<file path="config.mk">
export PLATFORM = ihp-sg13g2
export DESIGN_NAME = stack_arbiter_flat
export DESIGN_NICKNAME = d
export VERILOG_FILES = /design/src/rtl/stack_arbiter_if.sv /design/src/rtl/stack_arbiter.sv /design/src/flat_wrapper.sv
export SDC_FILE = /design/constraint.sdc
export NUM_CORES = 1
export LEC_CHECK = 0
export BUFFER_PORTS_ARGS = -buffer_cell sg13g2_buf_2
export CAP_MARGIN = 20
export CORE_MARGIN = 20
export CORE_UTILIZATION = 30
export CTS_BUF_LIST = sg13g2_buf_8
export DETAILED_ROUTE_END_ITERATION = 10
export GPL_TIMING_DRIVEN = 0
export SKIP_CTS_REPAIR_TIMING = 1
export SYNTH_ARGS = -nofsm -noshare
export SYNTH_HDL_FRONTEND = slang
export SYNTH_SLANG_ARGS = --single-unit
</file>
<file path="constraint.sdc">
create_clock -name clk_i -period 2.74 [get_ports clk_i]
set_input_delay 0.411 -clock clk_i [delete_from_list [all_inputs] [get_ports clk_i]]
set_output_delay 0.411 -clock clk_i [all_outputs]
set_load 0.02 [all_outputs]
</file>
<file path="src/rtl/stack_arbiter_if.sv">
// Handshake bundle between the two stack clients, the arbiter and the operator stack.
// Ports: req_* / rsp_dat are per-client (index 0 = infix converter, 1 = RPN evaluator);
//        stk_* is the single stack port. master = clients + stack side, slave = arbiter.
interface stack_arbiter_if #(
  parameter int DW = 8
);
  // Client request side (bit/element n belongs to client n)
  logic [1:0]         req_stb;
  logic [1:0]         req_op;    // 1 = push, 0 = pop
  logic [1:0][DW-1:0] req_dat;
  logic [1:0]         req_lock;
  logic [1:0]         req_ack;
  logic [1:0]         req_err;
  logic [1:0][DW-1:0] rsp_dat;

  // Stack port
  logic               stk_stb;
  logic               stk_op;
  logic [DW-1:0]      stk_wdat;
  logic               stk_ack;
  logic [DW-1:0]      stk_rdat;

  modport master (
    output req_stb, req_op, req_dat, req_lock, stk_ack, stk_rdat,
    input  req_ack, req_err, rsp_dat, stk_stb, stk_op, stk_wdat
  );

  modport slave (
    input  req_stb, req_op, req_dat, req_lock, stk_ack, stk_rdat,
    output req_ack, req_err, rsp_dat, stk_stb, stk_op, stk_wdat
  );
endinterface

</file>
<file path="src/rtl/stack_arbiter.sv">
// Arbitrates two clients onto one operator stack, tracks occupancy, rejects over/underflow, supports lock.
// Latency: legal op = STK_ACK cycle + 1 (min 2 cycles); rejected op acks 1 cycle after STB.
// Backpressure: requests held until ACK; stack may stall via STK_ACK; losing client waits indefinitely.
// Ports: clk_i/rst_i (sync active-high), bus (slave modport of stack_arbiter_if),
//        count_o occupancy, full_o / empty_o derived from the registered count.
module stack_arbiter #(
  parameter int DEPTH = 16,
  parameter int DW    = 8,
  parameter int CW    = 5
) (
  input  logic           clk_i,
  input  logic           rst_i,
  stack_arbiter_if.slave bus,
  output logic [CW-1:0]  count_o,
  output logic           full_o,
  output logic           empty_o
);

  typedef enum logic [1:0] {
    IDLE  = 2'd0,
    ISSUE = 2'd1,
    RESP  = 2'd2
  } state_t;

  state_t        state_q, state_d;
  logic          grant_q, grant_d;
  logic          op_q, op_d;
  logic          err_q, err_d;
  logic          last_q, last_d;
  logic          own_vld_q, own_vld_d;
  logic          own_q, own_d;
  logic [DW-1:0] wdat_q, wdat_d;
  logic [DW-1:0] rdat_q, rdat_d;
  logic [CW-1:0] count_q, count_d;

  logic          own_hold;
  logic          sel_vld;
  logic          sel;
  logic          illegal;

  assign count_o = count_q;
  assign full_o  = (count_q == CW'(DEPTH));
  assign empty_o = (count_q == '0);

  // Request selection. A locking owner shuts the other client out even while
  // the owner itself has nothing pending.
  always_comb begin
    own_hold = own_vld_q && bus.req_lock[own_q];
    sel_vld  = 1'b0;
    sel      = 1'b0;
    if (own_hold) begin
      sel_vld = bus.req_stb[own_q];
      sel     = own_q;
    end else if (bus.req_stb[0] && bus.req_stb[1]) begin
      sel_vld = 1'b1;
      sel     = ~last_q;
    end else if (bus.req_stb[0]) begin
      sel_vld = 1'b1;
      sel     = 1'b0;
    end else if (bus.req_stb[1]) begin
      sel_vld = 1'b1;
      sel     = 1'b1;
    end
  end

  assign illegal = (bus.req_op[sel] && full_o) || (!bus.req_op[sel] && empty_o);

  // Next-state logic
  always_comb begin
    state_d   = state_q;
    grant_d   = grant_q;
    op_d      = op_q;
    err_d     = err_q;
    last_d    = last_q;
    own_vld_d = own_vld_q;
    own_d     = own_q;
    wdat_d    = wdat_q;
    rdat_d    = rdat_q;
    count_d   = count_q;

    case (state_q)
      IDLE: begin
        // Owner released its lock: ownership ends now so this cycle arbitrates normally.
        if (own_vld_q && !bus.req_lock[own_q]) begin
          own_vld_d = 1'b0;
        end
        if (sel_vld) begin
          grant_d = sel;
          op_d    = bus.req_op[sel];
          wdat_d  = bus.req_dat[sel];
          rdat_d  = '0;
          if (illegal) begin
            // Reject without touching the stack; count stays as is.
            err_d   = 1'b1;
            state_d = RESP;
          end else begin
            err_d   = 1'b0;
            state_d = ISSUE;
          end
        end
      end

      ISSUE: begin
        if (bus.stk_ack) begin
          if (op_q) begin
            count_d = count_q + CW'(1);
          end else begin
            count_d = count_q - CW'(1);
            rdat_d  = bus.stk_rdat;
          end
          state_d = RESP;
        end
      end

      RESP: begin
        last_d    = grant_q;
        own_vld_d = bus.req_lock[grant_q];
        own_d     = grant_q;
        state_d   = IDLE;
      end

      default: begin
        state_d = IDLE;
      end
    endcase
  end

  // Outputs are decoded from registered state only.
  always_comb begin
    bus.req_ack  = '0;
    bus.req_err  = '0;
    bus.rsp_dat  = '0;
    bus.stk_stb  = 1'b0;
    bus.stk_op   = 1'b0;
    bus.stk_wdat = '0;
    if (state_q == RESP) begin
      bus.req_ack[grant_q] = 1'b1;
      bus.req_err[grant_q] = err_q;
      bus.rsp_dat[grant_q] = rdat_q;
    end
    if (state_q == ISSUE) begin
      bus.stk_stb  = 1'b1;
      bus.stk_op   = op_q;
      bus.stk_wdat = wdat_q;
    end
  end

  always_ff @(posedge clk_i) begin
    if (rst_i) begin
      state_q   <= IDLE;
      grant_q   <= 1'b0;
      op_q      <= 1'b0;
      err_q     <= 1'b0;
      last_q    <= 1'b1;  // client 0 wins the first tie
      own_vld_q <= 1'b0;
      own_q     <= 1'b0;
      wdat_q    <= '0;
      rdat_q    <= '0;
      count_q   <= '0;
    end else begin
      state_q   <= state_d;
      grant_q   <= grant_d;
      op_q      <= op_d;
      err_q     <= err_d;
      last_q    <= last_d;
      own_vld_q <= own_vld_d;
      own_q     <= own_d;
      wdat_q    <= wdat_d;
      rdat_q    <= rdat_d;
      count_q   <= count_d;
    end
  end

endmodule

</file>
<file path="src/flat_wrapper.sv">
// flat-port wrapper written by rule: the top's interface ports become plain ports
module stack_arbiter_flat 
#(
  parameter int DEPTH = 16,
  parameter int DW    = 8,
  parameter int CW    = 5
)
  (clk_i, rst_i, count_o, full_o, empty_o, bus_req_stb, bus_req_op, bus_req_dat, bus_req_lock, bus_stk_ack, bus_stk_rdat, bus_req_ack, bus_req_err, bus_rsp_dat, bus_stk_stb, bus_stk_op, bus_stk_wdat);
  stack_arbiter_if #(.DW(DW)) bus_i ();
  input  logic clk_i;
  input  logic rst_i;
  output logic [CW-1:0] count_o;
  output logic full_o;
  output logic empty_o;
  input wire logic [$bits(bus_i.req_stb)-1:0] bus_req_stb;
  input wire logic [$bits(bus_i.req_op)-1:0] bus_req_op;
  input wire logic [$bits(bus_i.req_dat)-1:0] bus_req_dat;
  input wire logic [$bits(bus_i.req_lock)-1:0] bus_req_lock;
  input wire logic [$bits(bus_i.stk_ack)-1:0] bus_stk_ack;
  input wire logic [$bits(bus_i.stk_rdat)-1:0] bus_stk_rdat;
  output wire logic [$bits(bus_i.req_ack)-1:0] bus_req_ack;
  output wire logic [$bits(bus_i.req_err)-1:0] bus_req_err;
  output wire logic [$bits(bus_i.rsp_dat)-1:0] bus_rsp_dat;
  output wire logic [$bits(bus_i.stk_stb)-1:0] bus_stk_stb;
  output wire logic [$bits(bus_i.stk_op)-1:0] bus_stk_op;
  output wire logic [$bits(bus_i.stk_wdat)-1:0] bus_stk_wdat;
  assign bus_i.req_stb = bus_req_stb;
  assign bus_i.req_op = bus_req_op;
  assign bus_i.req_dat = bus_req_dat;
  assign bus_i.req_lock = bus_req_lock;
  assign bus_i.stk_ack = bus_stk_ack;
  assign bus_i.stk_rdat = bus_stk_rdat;
  assign bus_req_ack = bus_i.req_ack;
  assign bus_req_err = bus_i.req_err;
  assign bus_rsp_dat = bus_i.rsp_dat;
  assign bus_stk_stb = bus_i.stk_stb;
  assign bus_stk_op = bus_i.stk_op;
  assign bus_stk_wdat = bus_i.stk_wdat;
  stack_arbiter #(.DEPTH(DEPTH), .DW(DW), .CW(CW)) u_core (.clk_i(clk_i), .rst_i(rst_i), .bus(bus_i), .count_o(count_o), .full_o(full_o), .empty_o(empty_o));
endmodule
</file>
# [Word-level counts from Yosys, hierarchy flattened]
# Cells that the tools add are included.
# W data, S select, Z words.
[totals] reg_bits=29 out_inout_bits=37 wordCells=83
[classes] add_sub_neg=2 n_lt_le_gt_ge=4 n_eq_ne=7 mux=39 n_bitwise=3 n_reduce_logical=18
[op_table] operator="$mux W8" n=7
[op_table] operator="$mux W1" n=20
[op_table] operator="$and A16 B16 Y16" n=1
[op_table] operator="$mux W16" n=1
[op_table] operator="$pmux W8 S2" n=1
[op_table] operator="$mux W2" n=5
[op_table] operator="$demux W8 S1" n=1
[op_table] operator="$reduce_and A2 Y1" n=4
[op_table] operator="$logic_and A1 B1 Y1" n=6
[op_table] operator="$lt A1 B2 Y1 const B" n=3
[op_table] operator="$add A5 B1 Y5 const B" n=1
[op_table] operator="$eq A5 B5 Y1 const B" n=1
[op_table] operator="$logic_not A5 Y1" n=1
[op_table] operator="$mux W5" n=1
[op_table] operator="$sub A5 B1 Y5 const B" n=1
[op_table] operator="$ne A2 B1 Y1 const B" n=2
[op_table] operator="$ne A2 B2 Y1 const B" n=2
[op_table] operator="$pmux W2 S2" n=1
[op_table] operator="$reduce_and A4 Y1" n=1
[op_table] operator="$reduce_bool A2 Y1" n=2
[op_table] operator="$and A2 B2 Y2" n=1
[op_table] operator="$eq A2 B1 Y1 const B" n=1
[op_table] operator="$eq A2 B2 Y1 const B" n=1
[op_table] operator="$logic_not A1 Y1" n=2
[op_table] operator="6 further kinds" n=6

# [Logic depth before layout (Yosys ltp)]
# Gate-level depths: netlist (run 1).
[logic_depth] depth_word=12 ltp_mapped=6 ltp_nobuf=5

# [Worst setup path before layout (run 1)]
# No wires, ideal clock.
[synth_path] path_kind="input to register" from="in bus_req_stb[1]" to="reg u_core.state_q[0]" setup_time_ns=0.119 arrival_ns=1.224 setup_slack_ns=1.397 path_stages=6 n_path_buf=1 cell_sequence="and2_1 > a221oi_1 > buf_4 > mux2_2 > mux2_2 > a21o_1"
[synth_via] elab_chain_len=12 word_cells_on_any_way=21 cone_classes="1 x eq/ne; 14 x mux; 6 x reduce/logical"
[synth_lines] item="from (decl)" line_no="flat_wrapper.sv:15" rtl="input wire logic [$bits(bus_i.req_stb)-1:0] bus_req_stb;"
[synth_lines] item="$mux W1" line_no="stack_arbiter.sv:60" rtl="end else if (bus.req_stb[1]) begin"
[synth_lines] item="$mux W1" line_no="stack_arbiter.sv:57" rtl="end else if (bus.req_stb[0]) begin"
[synth_lines] item="$mux W1" line_no="stack_arbiter.sv:54" rtl="end else if (bus.req_stb[0] && bus.req_stb[1]) begin"
[synth_lines] item="$mux W1" line_no="stack_arbiter.sv:51" rtl="if (own_hold) begin"
[synth_lines] item="$mux W1 (not written as such) (2 in series)" line_no="stack_arbiter.sv:66" rtl="assign illegal = (bus.req_op[sel] && full_o) || (!bus.req_op[sel] && empty_o);"
[synth_lines] item="$logic_not A1 Y1" line_no="stack_arbiter.sv:66"
[synth_lines] item="$logic_and A1 B1 Y1" line_no="stack_arbiter.sv:66"
[synth_lines] item="$logic_or A1 B1 Y1" line_no="stack_arbiter.sv:66"
[synth_lines] item="$mux W2" line_no="stack_arbiter.sv:92" rtl="if (illegal) begin"
[synth_lines] item="$mux W2" line_no="stack_arbiter.sv:87" rtl="if (sel_vld) begin"
[synth_lines] item="$pmux W2 S2" line_no="stack_arbiter.sv:81" rtl="case (state_q)"
[synth_lines] item="to (signal assigned)" line_no="stack_arbiter.sv:161" rtl="state_q <= state_d;"
[synth_lines] item="to (decl)" line_no="stack_arbiter.sv:25" rtl="state_t state_q, state_d;"
# Several ways; a longest one is shown, not always the timed one. The select of a mux whose other input is x is not followed.
# A chain may end at the register's enable or synchronous reset.

# [Final worst setup path (run 1)]
[layout_path] from="reg u_core.state_q[1]" to="out bus_rsp_dat[11]"
[layout_via] elab_chain_len=2
[layout_lines] item="$eq A2 B2 Y1" line_no="stack_arbiter.sv:136" rtl="if (state_q == RESP) begin"
[layout_lines] item="$mux W16" line_no="stack_arbiter.sv:136"
[layout_lines] item="to (decl)" line_no="flat_wrapper.sv:23" rtl="output wire logic [$bits(bus_i.rsp_dat)-1:0] bus_rsp_dat;"
# Every way passes these cells.

==> results of run 1 <==
cells by family after synthesis:
logic type / share of synthesized area, %
compound gates: 10.6
xor+xnor: 2.80
flops: 45.7
mux: 8.23
other cells: 0.233
simple gates: 28.9
buf+inv: 3.62
cell usage after synthesis:
cell             count
sg13g2_nor4_1        2
sg13g2_mux2_2       11
sg13g2_buf_2         2
sg13g2_buf_4         1
sg13g2_nor3_2        1
sg13g2_o21ai_1      14
sg13g2_inv_1         4
sg13g2_nor2_1       13
sg13g2_nand3_1       2
sg13g2_or3_1         1
sg13g2_nor3_1       19
sg13g2_nand2_1      13
sg13g2_a21o_1        2
sg13g2_or4_1         1
sg13g2_buf_1         8
sg13g2_a21oi_2       1
sg13g2_dfrbpq_1     29
sg13g2_tiehi         1
sg13g2_nand3b_1      2
sg13g2_a21oi_1      15
sg13g2_and2_1       30
sg13g2_and3_1        1
sg13g2_nor2b_1       3
sg13g2_xor2_1        2
sg13g2_nand4_1       1
sg13g2_or3_2         1
sg13g2_a22oi_1       1
sg13g2_a221oi_1      1
sg13g2_mux2_1        2
sg13g2_nand2b_1     10
sg13g2_xnor2_1       4
tightest hold or removal path: stages (launching register included):
cell and delay (ps):
sg13g2_dfrbpq_1 170, sg13g2_a21oi_1 50, sg13g2_nor3_1 40
final cells by class:
class                   count  area, sq um  share of cell area [%]
multi-input cells         153         1570                    36.8
flip-flops and latches     29         1420                    33.3
repair buffers             82          720                    16.9
clock buffers               9          212                    4.98
tie cells                  29          210                    4.94
plain buffers              11         90.7                    2.13
inverters                   4         21.8                   0.511
clock inverters             3         16.3                   0.383
power breakdown:
| part | internal [uW] | total [uW] | switching [uW] |
|---|---|---|---|
| combinational | 210 | 499 | 289 |
| clock | 244 | 374 | 130 |
| sequential | 710 | 759 | 48.8 |
| total | 1160 | 1630 | 468 |
per-stage QoR:
step,hold slack (ps),area (sq um),setup WS (ps),cells,utilization (%)
after floorplan,269,3310,1400,226,-
after global placement,281,3940,1210,295,39.6
after detailed placement,288,4030,956,308,40.5
after CTS,293,4260,884,320,42.8
after global routing,313,4260,775,320,42.8
final,293,4260,867,320,42.8
state kept, by name (all words and copies together), names as in the netlist:
name	flops
u_core.state_q	2
u_core.count_o	5
u_core.wdat_q	8
u_core.last_q	1
u_core.own_vld_q	1
u_core.err_q	1
u_core.own_q	1
u_core.rdat_q	8
u_core.grant_q	1
u_core.op_q	1
metal layers:
| layer | routed length (um) | share of wire, % | up-vias |
|---|---|---|---|
| Metal1 | - | - | 911 |
| Metal2 | 4270 | 53 | 748 |
| Metal3 | 3750 | 47 | 6 |
| Metal4 | 31 | 0.39 | 0 |
| Metal5 | 0 | 0 | - |
final timing paths:
path | depth (start not counted) | start | endpoint | slack (ps)
worst max-delay path | 9 | u_core.state_q[1] | bus_rsp_dat[11] | 870
worst min-delay path | 2 | u_core.wdat_q[4] | u_core.wdat_q[4] | 290
worst max register to register | 7 | u_core.own_vld_q | u_core.state_q[0] | 1240
worst min register to register | 2 | u_core.wdat_q[4] | u_core.wdat_q[4] | 290
==> results.md, run 1 <==
- CTS tree: built
- Fmax achieved: around 530 MHz
- Data arrival time at the worst-slack endpoint: 1460 ps
- Total Power: roughly 1600 uW
- Total number of vias: between 1.5k and 2k
- Setup Skew: about 2.7 ps
- Core Area: roughly 10000 sq um
- Type of the worst setup path: reg2out
- Worst skew pair latency: ~170 ps
- Total Die Area: 20100 sq um
- Iter 0 DRT Violations: 75
- Filler cells: 640
- Maximum VDD drop: roughly 3.2 mV
- Cell seen most often among critical-path stages: sg13g2_buf_2
- Avg Synthesized Cell Area: around 16 sq um
- Antenna viol nets, final: 0
- Leakage power: about 0.37 uW
- IO buf count: 69
- Instance count of the mapped netlist: ~200
- Final worst path period share: approximately 68%
- Sum of negative setup slack: 0 ps
- Initial antenna violation count: 0
- Worst Path Required: 2330 ps
- Number of buffers added by the clock tree synthesis step: 9
- Horizontal die dimension: roughly 140 um
- Antenna diodes: 0
- Most frequent standard cell in the layout excluding fill and tap cells: sg13g2_buf_2
- Final weighted congestion of routability-driven global placement: approximately 0.55
- Hold violation total from the final report: 0
- Wire length of the first global-routing pass: 12200 um
- Commonest cells after routing, fill and taps aside: sg13g2_buf_2, sg13g2_and2_1, sg13g2_dfrbpq_1, sg13g2_tiehi, sg13g2_buf_1
- Area Growth Syn to Fin: 37.0%
- Metal3 usage: 9.23%
- GR Util All Layers: under 10%
- Initial Utilization: roughly 31%
- Max Fanout on Critical Path: 8
- Chip height: ~140 um
- Total congestion overflow: 0
- Clock root buffer: sg13g2_buf_8
- Largest incremental delay on the critical path: 190 ps
- Number of distinct library cells after synthesis: 31
- Sink count of the clock tree: 29
- Final #Nets: approximately 350
- Min Tclk post-route: about 1900 ps
- Total of flip-flops plus latches after synthesis: 29
- CP delay by family, top: buffers and inverters
- Post-CTS clock slew at the launch and capture registers of the worst setup and hold paths: around 30 ps
- Crit path buffers/inverters: 6
- Metal2 global-route usage: between 10 and 15%
- Max Transition Viols Final: 0
- Vias in the first global route: approximately 1.8k
- DRT Pass-1 Iters: 4
- Largest area contributor in the netlist: sg13g2_dfrbpq_1
- Crit-path cells: buf_2 -> buf_1 -> inv_1 -> nor2_1 -> and2_1 -> buf_2 -> buf_1 -> and2_1 -> buf_2
- Synth Cell Area: slightly above 3000 sq um
- Max-cap violation count: 0
- Maximum clock insertion buffer count: 2
- Result of the run: completed
- Well Taps: 0
- Slew of the pin with the lowest slew margin: 305 ps
- Wire length reported by the detailed router: about 8000 um
- Fraction of the yosys area taken by sequential cells: a little under half
- Startpoint kind of the worst setup timing path: register
- H-tree depth reported by CTS: 3
- Cell area power density: 383 nW/um^2
- Area share of the largest cell type after synthesis: a little under half
- Site row count: 26
- Number of warnings printed during yosys synthesis: 1
- Hold crit path type: reg2reg
- Remaining DRCs: 0
- Metal4 track utilization from global routing: 0%
- Global-route layer with the greatest usage: Metal2
- Detailed-placement wirelength estimate: 6500 um
- Vias per inst: between 5 and 6
- Worst Setup End Kind: output port
- Routed wirelength normalized by instance count: roughly 25 um
- Slowest-stage cell, CP: sg13g2_buf_1
- Num ports: 70
- Share of post-route cells with drive strength above 1: between 20% and 30%
- Unrepaired setup endpoints after global routing: false
- Pin count of the biggest net entering global routing: 9
- Dominant cells by area after synthesis: sg13g2_dfrbpq_1, sg13g2_and2_1, sg13g2_mux2_2
- Number of max-fanout violations in the final report: 0
- Remaining max-slew budget at the tightest pin: between 80 and 90%
- # setup viols final: 0
Power figures use the tool's default switching activity.
==> run 2: changes to the inputs <==
Clock period 2.74 ns to 1.7 ns, I/O delays scaled along.
==> run 2 against run 1 <==
Against the previous run: global-route usage unchanged; clock skew barely moved; highest routed layer unchanged; clock power is 61% higher.
==> results.md, run 2 (synthesis results as in run 1) <==
- Result of the run: completed
- Share of post-route cells with drive strength above 1: 30.3%
- Worst skew pair latency: 170 ps
- Chip height: roughly 140 um
- Leakage power: roughly 0.37 uW
- IO buf count: 69
- Initial Utilization: around 31%
- Startpoint kind of the worst setup timing path: register
- Number of buffers added by the clock tree synthesis step: 9
- Antenna diodes: 0
- Total Power: about 2600 uW
- Antenna viol nets, final: 0
- # setup viols final: 0
- Wire length of the first global-routing pass: 12200 um
- H-tree depth reported by CTS: 3
- Wire length reported by the detailed router: approximately 8000 um
- Max-cap violation count: 0
- Worst hold path cell count: 3
- CTS tree: built
- Minimum hold slack: roughly 250 ps
- Post-CTS clock slew at the launch and capture registers of the worst setup and hold paths: about 30 ps
- Worst Path Required: 1440 ps
- Final #Nets: between 300 and 400
- Capture instance of the worst register-to-register path: u_core.state_q[0]
- Pin count of the biggest net entering global routing: 9
- GR Util All Layers: 5.71%
- Total number of vias: ~1.7k
- Fmax achieved: approximately 640 MHz
- Final worst path period share: just over 90%
- Worst R2R Path Depth: 7
- Area Growth Syn to Fin: 37.2%
- Unrepaired setup endpoints after global routing: false
- Fin util: a little over two fifths
- Commonest cells after routing, fill and taps aside: sg13g2_buf_2, sg13g2_and2_1, sg13g2_dfrbpq_1, sg13g2_tiehi
- Vias in the first global route: 1779
- Site row count: 26
- Most frequent standard cell in the layout excluding fill and tap cells: sg13g2_buf_2
- Max Fanout on Critical Path: 8
- Cell area power density: roughly 600 nW/um^2
- Min Tclk post-route: 1560 ps
- Detailed-placement wirelength estimate: ~6500 um
- Initial antenna violation count: 0
- Worst Setup End Kind: output port
- Min-Delay Startpoint: bus_stk_rdat[3]
- Metal2 wire length: roughly 4200 um
- Data arrival time at the worst-slack endpoint: 1310 ps
- Horizontal die dimension: 142 um
- Sink count of the clock tree: 29
- Num ports: 70
- Launch point of the worst reg-to-reg path: u_core.own_vld_q
- Sum of negative setup slack: 0 ps
- Maximum VDD drop: between 5 and 6 mV
- Slew of the pin with the lowest slew margin: 305 ps
- DRT Pass-1 Iters: 4
- Terminating pin of the worst hold path: u_core.rdat_q[3]
- Core Area: 9950 sq um
- Final weighted congestion of routability-driven global placement: between 0.5 and 0.6
- Iter 0 DRT Violations: 60
- Remaining max-slew budget at the tightest pin: between 80 and 90%
- Setup Skew: about 2.6 ps
- Total Die Area: 20100 sq um
- Placed insts: 308
- Maximum clock insertion buffer count: 2
- Non-Filler Instances: 320
- Metal4 wire length: 92 um
- Well Taps: 0
- Setup slack on the worst flop-to-flop path: around 210 ps
- Hold crit path type: in2reg
- Hold violation total from the final report: 0
- Remaining DRCs: 0
- Vias per inst: between 5 and 6
- Type of the worst setup path: reg2out
- Routed wirelength normalized by instance count: around 25 um
- Max Transition Viols Final: 0
- Total congestion overflow: 0
- Wire length on Metal3: about 3700 um
- Number of max-fanout violations in the final report: 0
- Clock root buffer: sg13g2_buf_8
run 2: power by group:
group / switching (uW) / internal (uW)
registers: 78.6 / 1140
clock network: 208 / 392
logic: 462 / 341
run 2: worst max path at each step:
stage,start,to,slack (ps),depth (start not counted)
6_report,u_core.state_q[1],bus_rsp_dat[11],140,9
3_5_place_dp,bus_req_stb[1],u_core.state_q[0],70,8
4_1_cts,u_core.state_q[1],bus_rsp_dat[11],-0.07,9
3_3_place_gp,bus_req_stb[1],u_core.state_q[0],320,7
5_1_grt,u_core.state_q[1],bus_rsp_dat[13],50,9
2_1_floorplan,bus_req_stb[1],u_core.state_q[0],510,6
run 2: per-stage QoR:
| stage | setup WS, ps | area [sq um] |
|---|---|---|
| detailed placement | 72.1 | 4030 |
| floorplan | 513 | 3310 |
| CTS | -0.0703 | 4260 |
| finish | 136 | 4270 |
| global placement | 322 | 3940 |
| global route | 47.9 | 4270 |
run 2: area by class of cell:
| cell class | count | area, sq um |
|---|---|---|
| fillers | 638 | 5690 |
| clock inverters | 3 | 16.3 |
| repair buffers | 82 | 724 |
| flip-flops and latches | 29 | 1420 |
| plain buffers | 11 | 90.7 |
| inverters | 4 | 21.8 |
| clock buffers | 9 | 212 |
| multi-input cells | 153 | 1570 |
| tie cells | 29 | 210 |
run 2: critical path: stages (launching register included):
cell and delay, ps:
sg13g2_dfrbpq_1 170, sg13g2_buf_2 80, sg13g2_buf_2 120, sg13g2_inv_1 90, sg13g2_nor2_1 100, sg13g2_and2_1 130, sg13g2_buf_2 100, sg13g2_buf_2 140
sg13g2_and2_1 110, sg13g2_buf_2 100
run 2: routing by layer:
| layer | vias to the layer above | global-route usage [%] | part of all wire [%] |
|---|---|---|---|
| Metal5 | - | 0 | 0 |
| Metal4 | 0 | 0 | 1.1 |
| Metal3 | 12 | 9.23 | 47 |
| Metal2 | 743 | 14.2 | 52 |
| Metal1 | 913 | - | - |
==> run 3: changes to the inputs <==
Clock period 1.7 ns to 1.5 ns, I/O delays scaled along.
==> run 3 against run 2 <==
Against the previous run: sequential power increased by 14%; global-route usage unchanged; flip-flop and latch count unchanged.
==> results.md, run 3 (synthesis results as in run 1) <==
- Result of the run: completed
- Post-CTS clock slew at the launch and capture registers of the worst setup and hold paths: 20 ps
- Metal4 wire length: 83 um
- CTS tree: built
- Number of buffers added by the clock tree synthesis step: 9
- Final worst path period share: between 90 and 100%
- IO buf count: slightly below 70
- Maximum VDD drop: roughly 6 mV
- Fmax achieved: roughly 700 MHz
- Total congestion overflow: 0
- Unrepaired setup endpoints after global routing: false
- Max Fanout on Critical Path: 8
- Type of the worst setup path: reg2reg
- Pin count of the biggest net entering global routing: 9
- Filler cells: between 600 and 700
- Routed wirelength normalized by instance count: roughly 25 um
- Vias in the first global route: about 1.8k
- Total number of vias: 1676
- Clock root buffer: sg13g2_buf_8
- Metal2 wire length: roughly 4300 um
- Final weighted congestion of routability-driven global placement: ~0.55
- Min Tclk post-route: 1410 ps
- Most frequent standard cell in the layout excluding fill and tap cells: sg13g2_buf_2
- Initial Utilization: 31.2%
- Detailed-placement wirelength estimate: around 6500 um
- Hold violation total from the final report: 0
- Fin util: a little over two fifths
- # setup viols final: 0
- Antenna diodes: 0
- Slew of the pin with the lowest slew margin: 312 ps
- GR Util All Layers: about 5.7%
- Setup slack on the worst flop-to-flop path: between 90 and 100 ps
- Uppermost metal layer occupied by signal nets: Metal4
- Setup Skew: 2.83 ps
- Share of post-route cells with drive strength above 1: roughly a third
- Number of max-fanout violations in the final report: 0
- Remaining max-slew budget at the tightest pin: 87.5%
- Wire length of the first global-routing pass: about 12000 um
- Final #Nets: around 350
- Worst Setup End Kind: register
- Remaining DRCs: 0
- Sum of negative setup slack: 0 ps
- Antenna viol nets, final: 0
- Cell area power density: slightly below 700 nW/um^2
- Minimum hold slack: between 200 and 250 ps
- Chip height: about 140 um
- Vias per inst: ~5.2
- Initial antenna violation count: 0
- Maximum clock insertion buffer count: 2
- H-tree depth reported by CTS: 3
- DRT Pass-1 Iters: 4
- Well Taps: 0
- Data arrival time at the worst-slack endpoint: 1460 ps
- Worst Path Required: 1550 ps
- Horizontal die dimension: 142 um
- Area of combinational cells with multiple inputs: about 1600 sq um
- Total Die Area: slightly above 20000 sq um
- Iter 0 DRT Violations: 71
- Wire length reported by the detailed router: ~8000 um
- Max-cap violation count: 0
- Site row count: 26
- Worst skew pair latency: roughly 170 ps
- Wire length on Metal3: 3730 um
- Leakage power: 0.373 uW
- Num ports: 70
- Area Growth Syn to Fin: 38.4%
- Hold crit path type: in2reg
- Max Transition Viols Final: 0
- Flip-flop and latch area: 1420 sq um
- Startpoint kind of the worst setup timing path: register
- Core Area: about 10000 sq um
- Sink count of the clock tree: 29
- Commonest cells after routing, fill and taps aside: sg13g2_buf_2, sg13g2_and2_1, sg13g2_dfrbpq_1, sg13g2_tiehi, sg13g2_nor3_1
-- run 3: changes by cell type in the layout (fill, tap and decap cells not counted), sizes merged --
cell	previous run	this run
buf	102	103
-- run 3: metal layers --
layer	up-vias	track usage, %
Metal5	-	0
Metal4	0	0
Metal3	10	9.23
Metal2	753	14.2
Metal1	913	-
-- run 3: per-stage QoR --
stage                     area (sq um)  setup slack [ps]  total power (uW)  cells
after floorplan                   3310               343              1970    226
after global placement            3940               152              2230    295
after detailed placement          4030             -97.9              2300    308
after CTS                         4260              -170              3000    320
after global routing              4300              19.4              3150    321
final                             4300              93.6              3000    321
-- run 3: power breakdown --
| part | total, uW | switching [uW] | internal [uW] |
|---|---|---|---|
| clock | 681 | 236 | 445 |
| combinational | 929 | 531 | 398 |
| sequential | 1390 | 89.9 | 1300 |
| total | 3000 | 857 | 2140 |
-- run 3: critical path: stages (launching register included) --
cell and delay [ps]:
sg13g2_dfrbpq_1 220, sg13g2_a22oi_1 90, sg13g2_a221oi_1 170, sg13g2_buf_4 160
sg13g2_buf_2 160, sg13g2_mux2_2 220, sg13g2_mux2_2 170, sg13g2_a21o_1 110
-- run 3: area by class of cell --
| type | instances | area share (%) |
|---|---|---|
| Tie cell | 29 | 4.89 |
| Multi-Input combinational cell | 153 | 36.6 |
| Sequential cell | 29 | 33.0 |
| Clock inverter | 3 | 0.379 |
| Clock buffer | 9 | 4.93 |
| Inverter | 4 | 0.548 |
| Timing Repair Buffer | 83 | 17.5 |
| Buffer | 11 | 2.11 |
-- run 3: worst paths after layout --
path	cells after the start	end	startpoint
hold reg to reg	2	u_core.wdat_q[4]	u_core.wdat_q[4]
setup reg to reg	7	u_core.state_q[0]	u_core.own_vld_q
setup / recovery	7	u_core.state_q[0]	u_core.own_vld_q
hold / removal	3	u_core.rdat_q[3]	bus_stk_rdat[3]
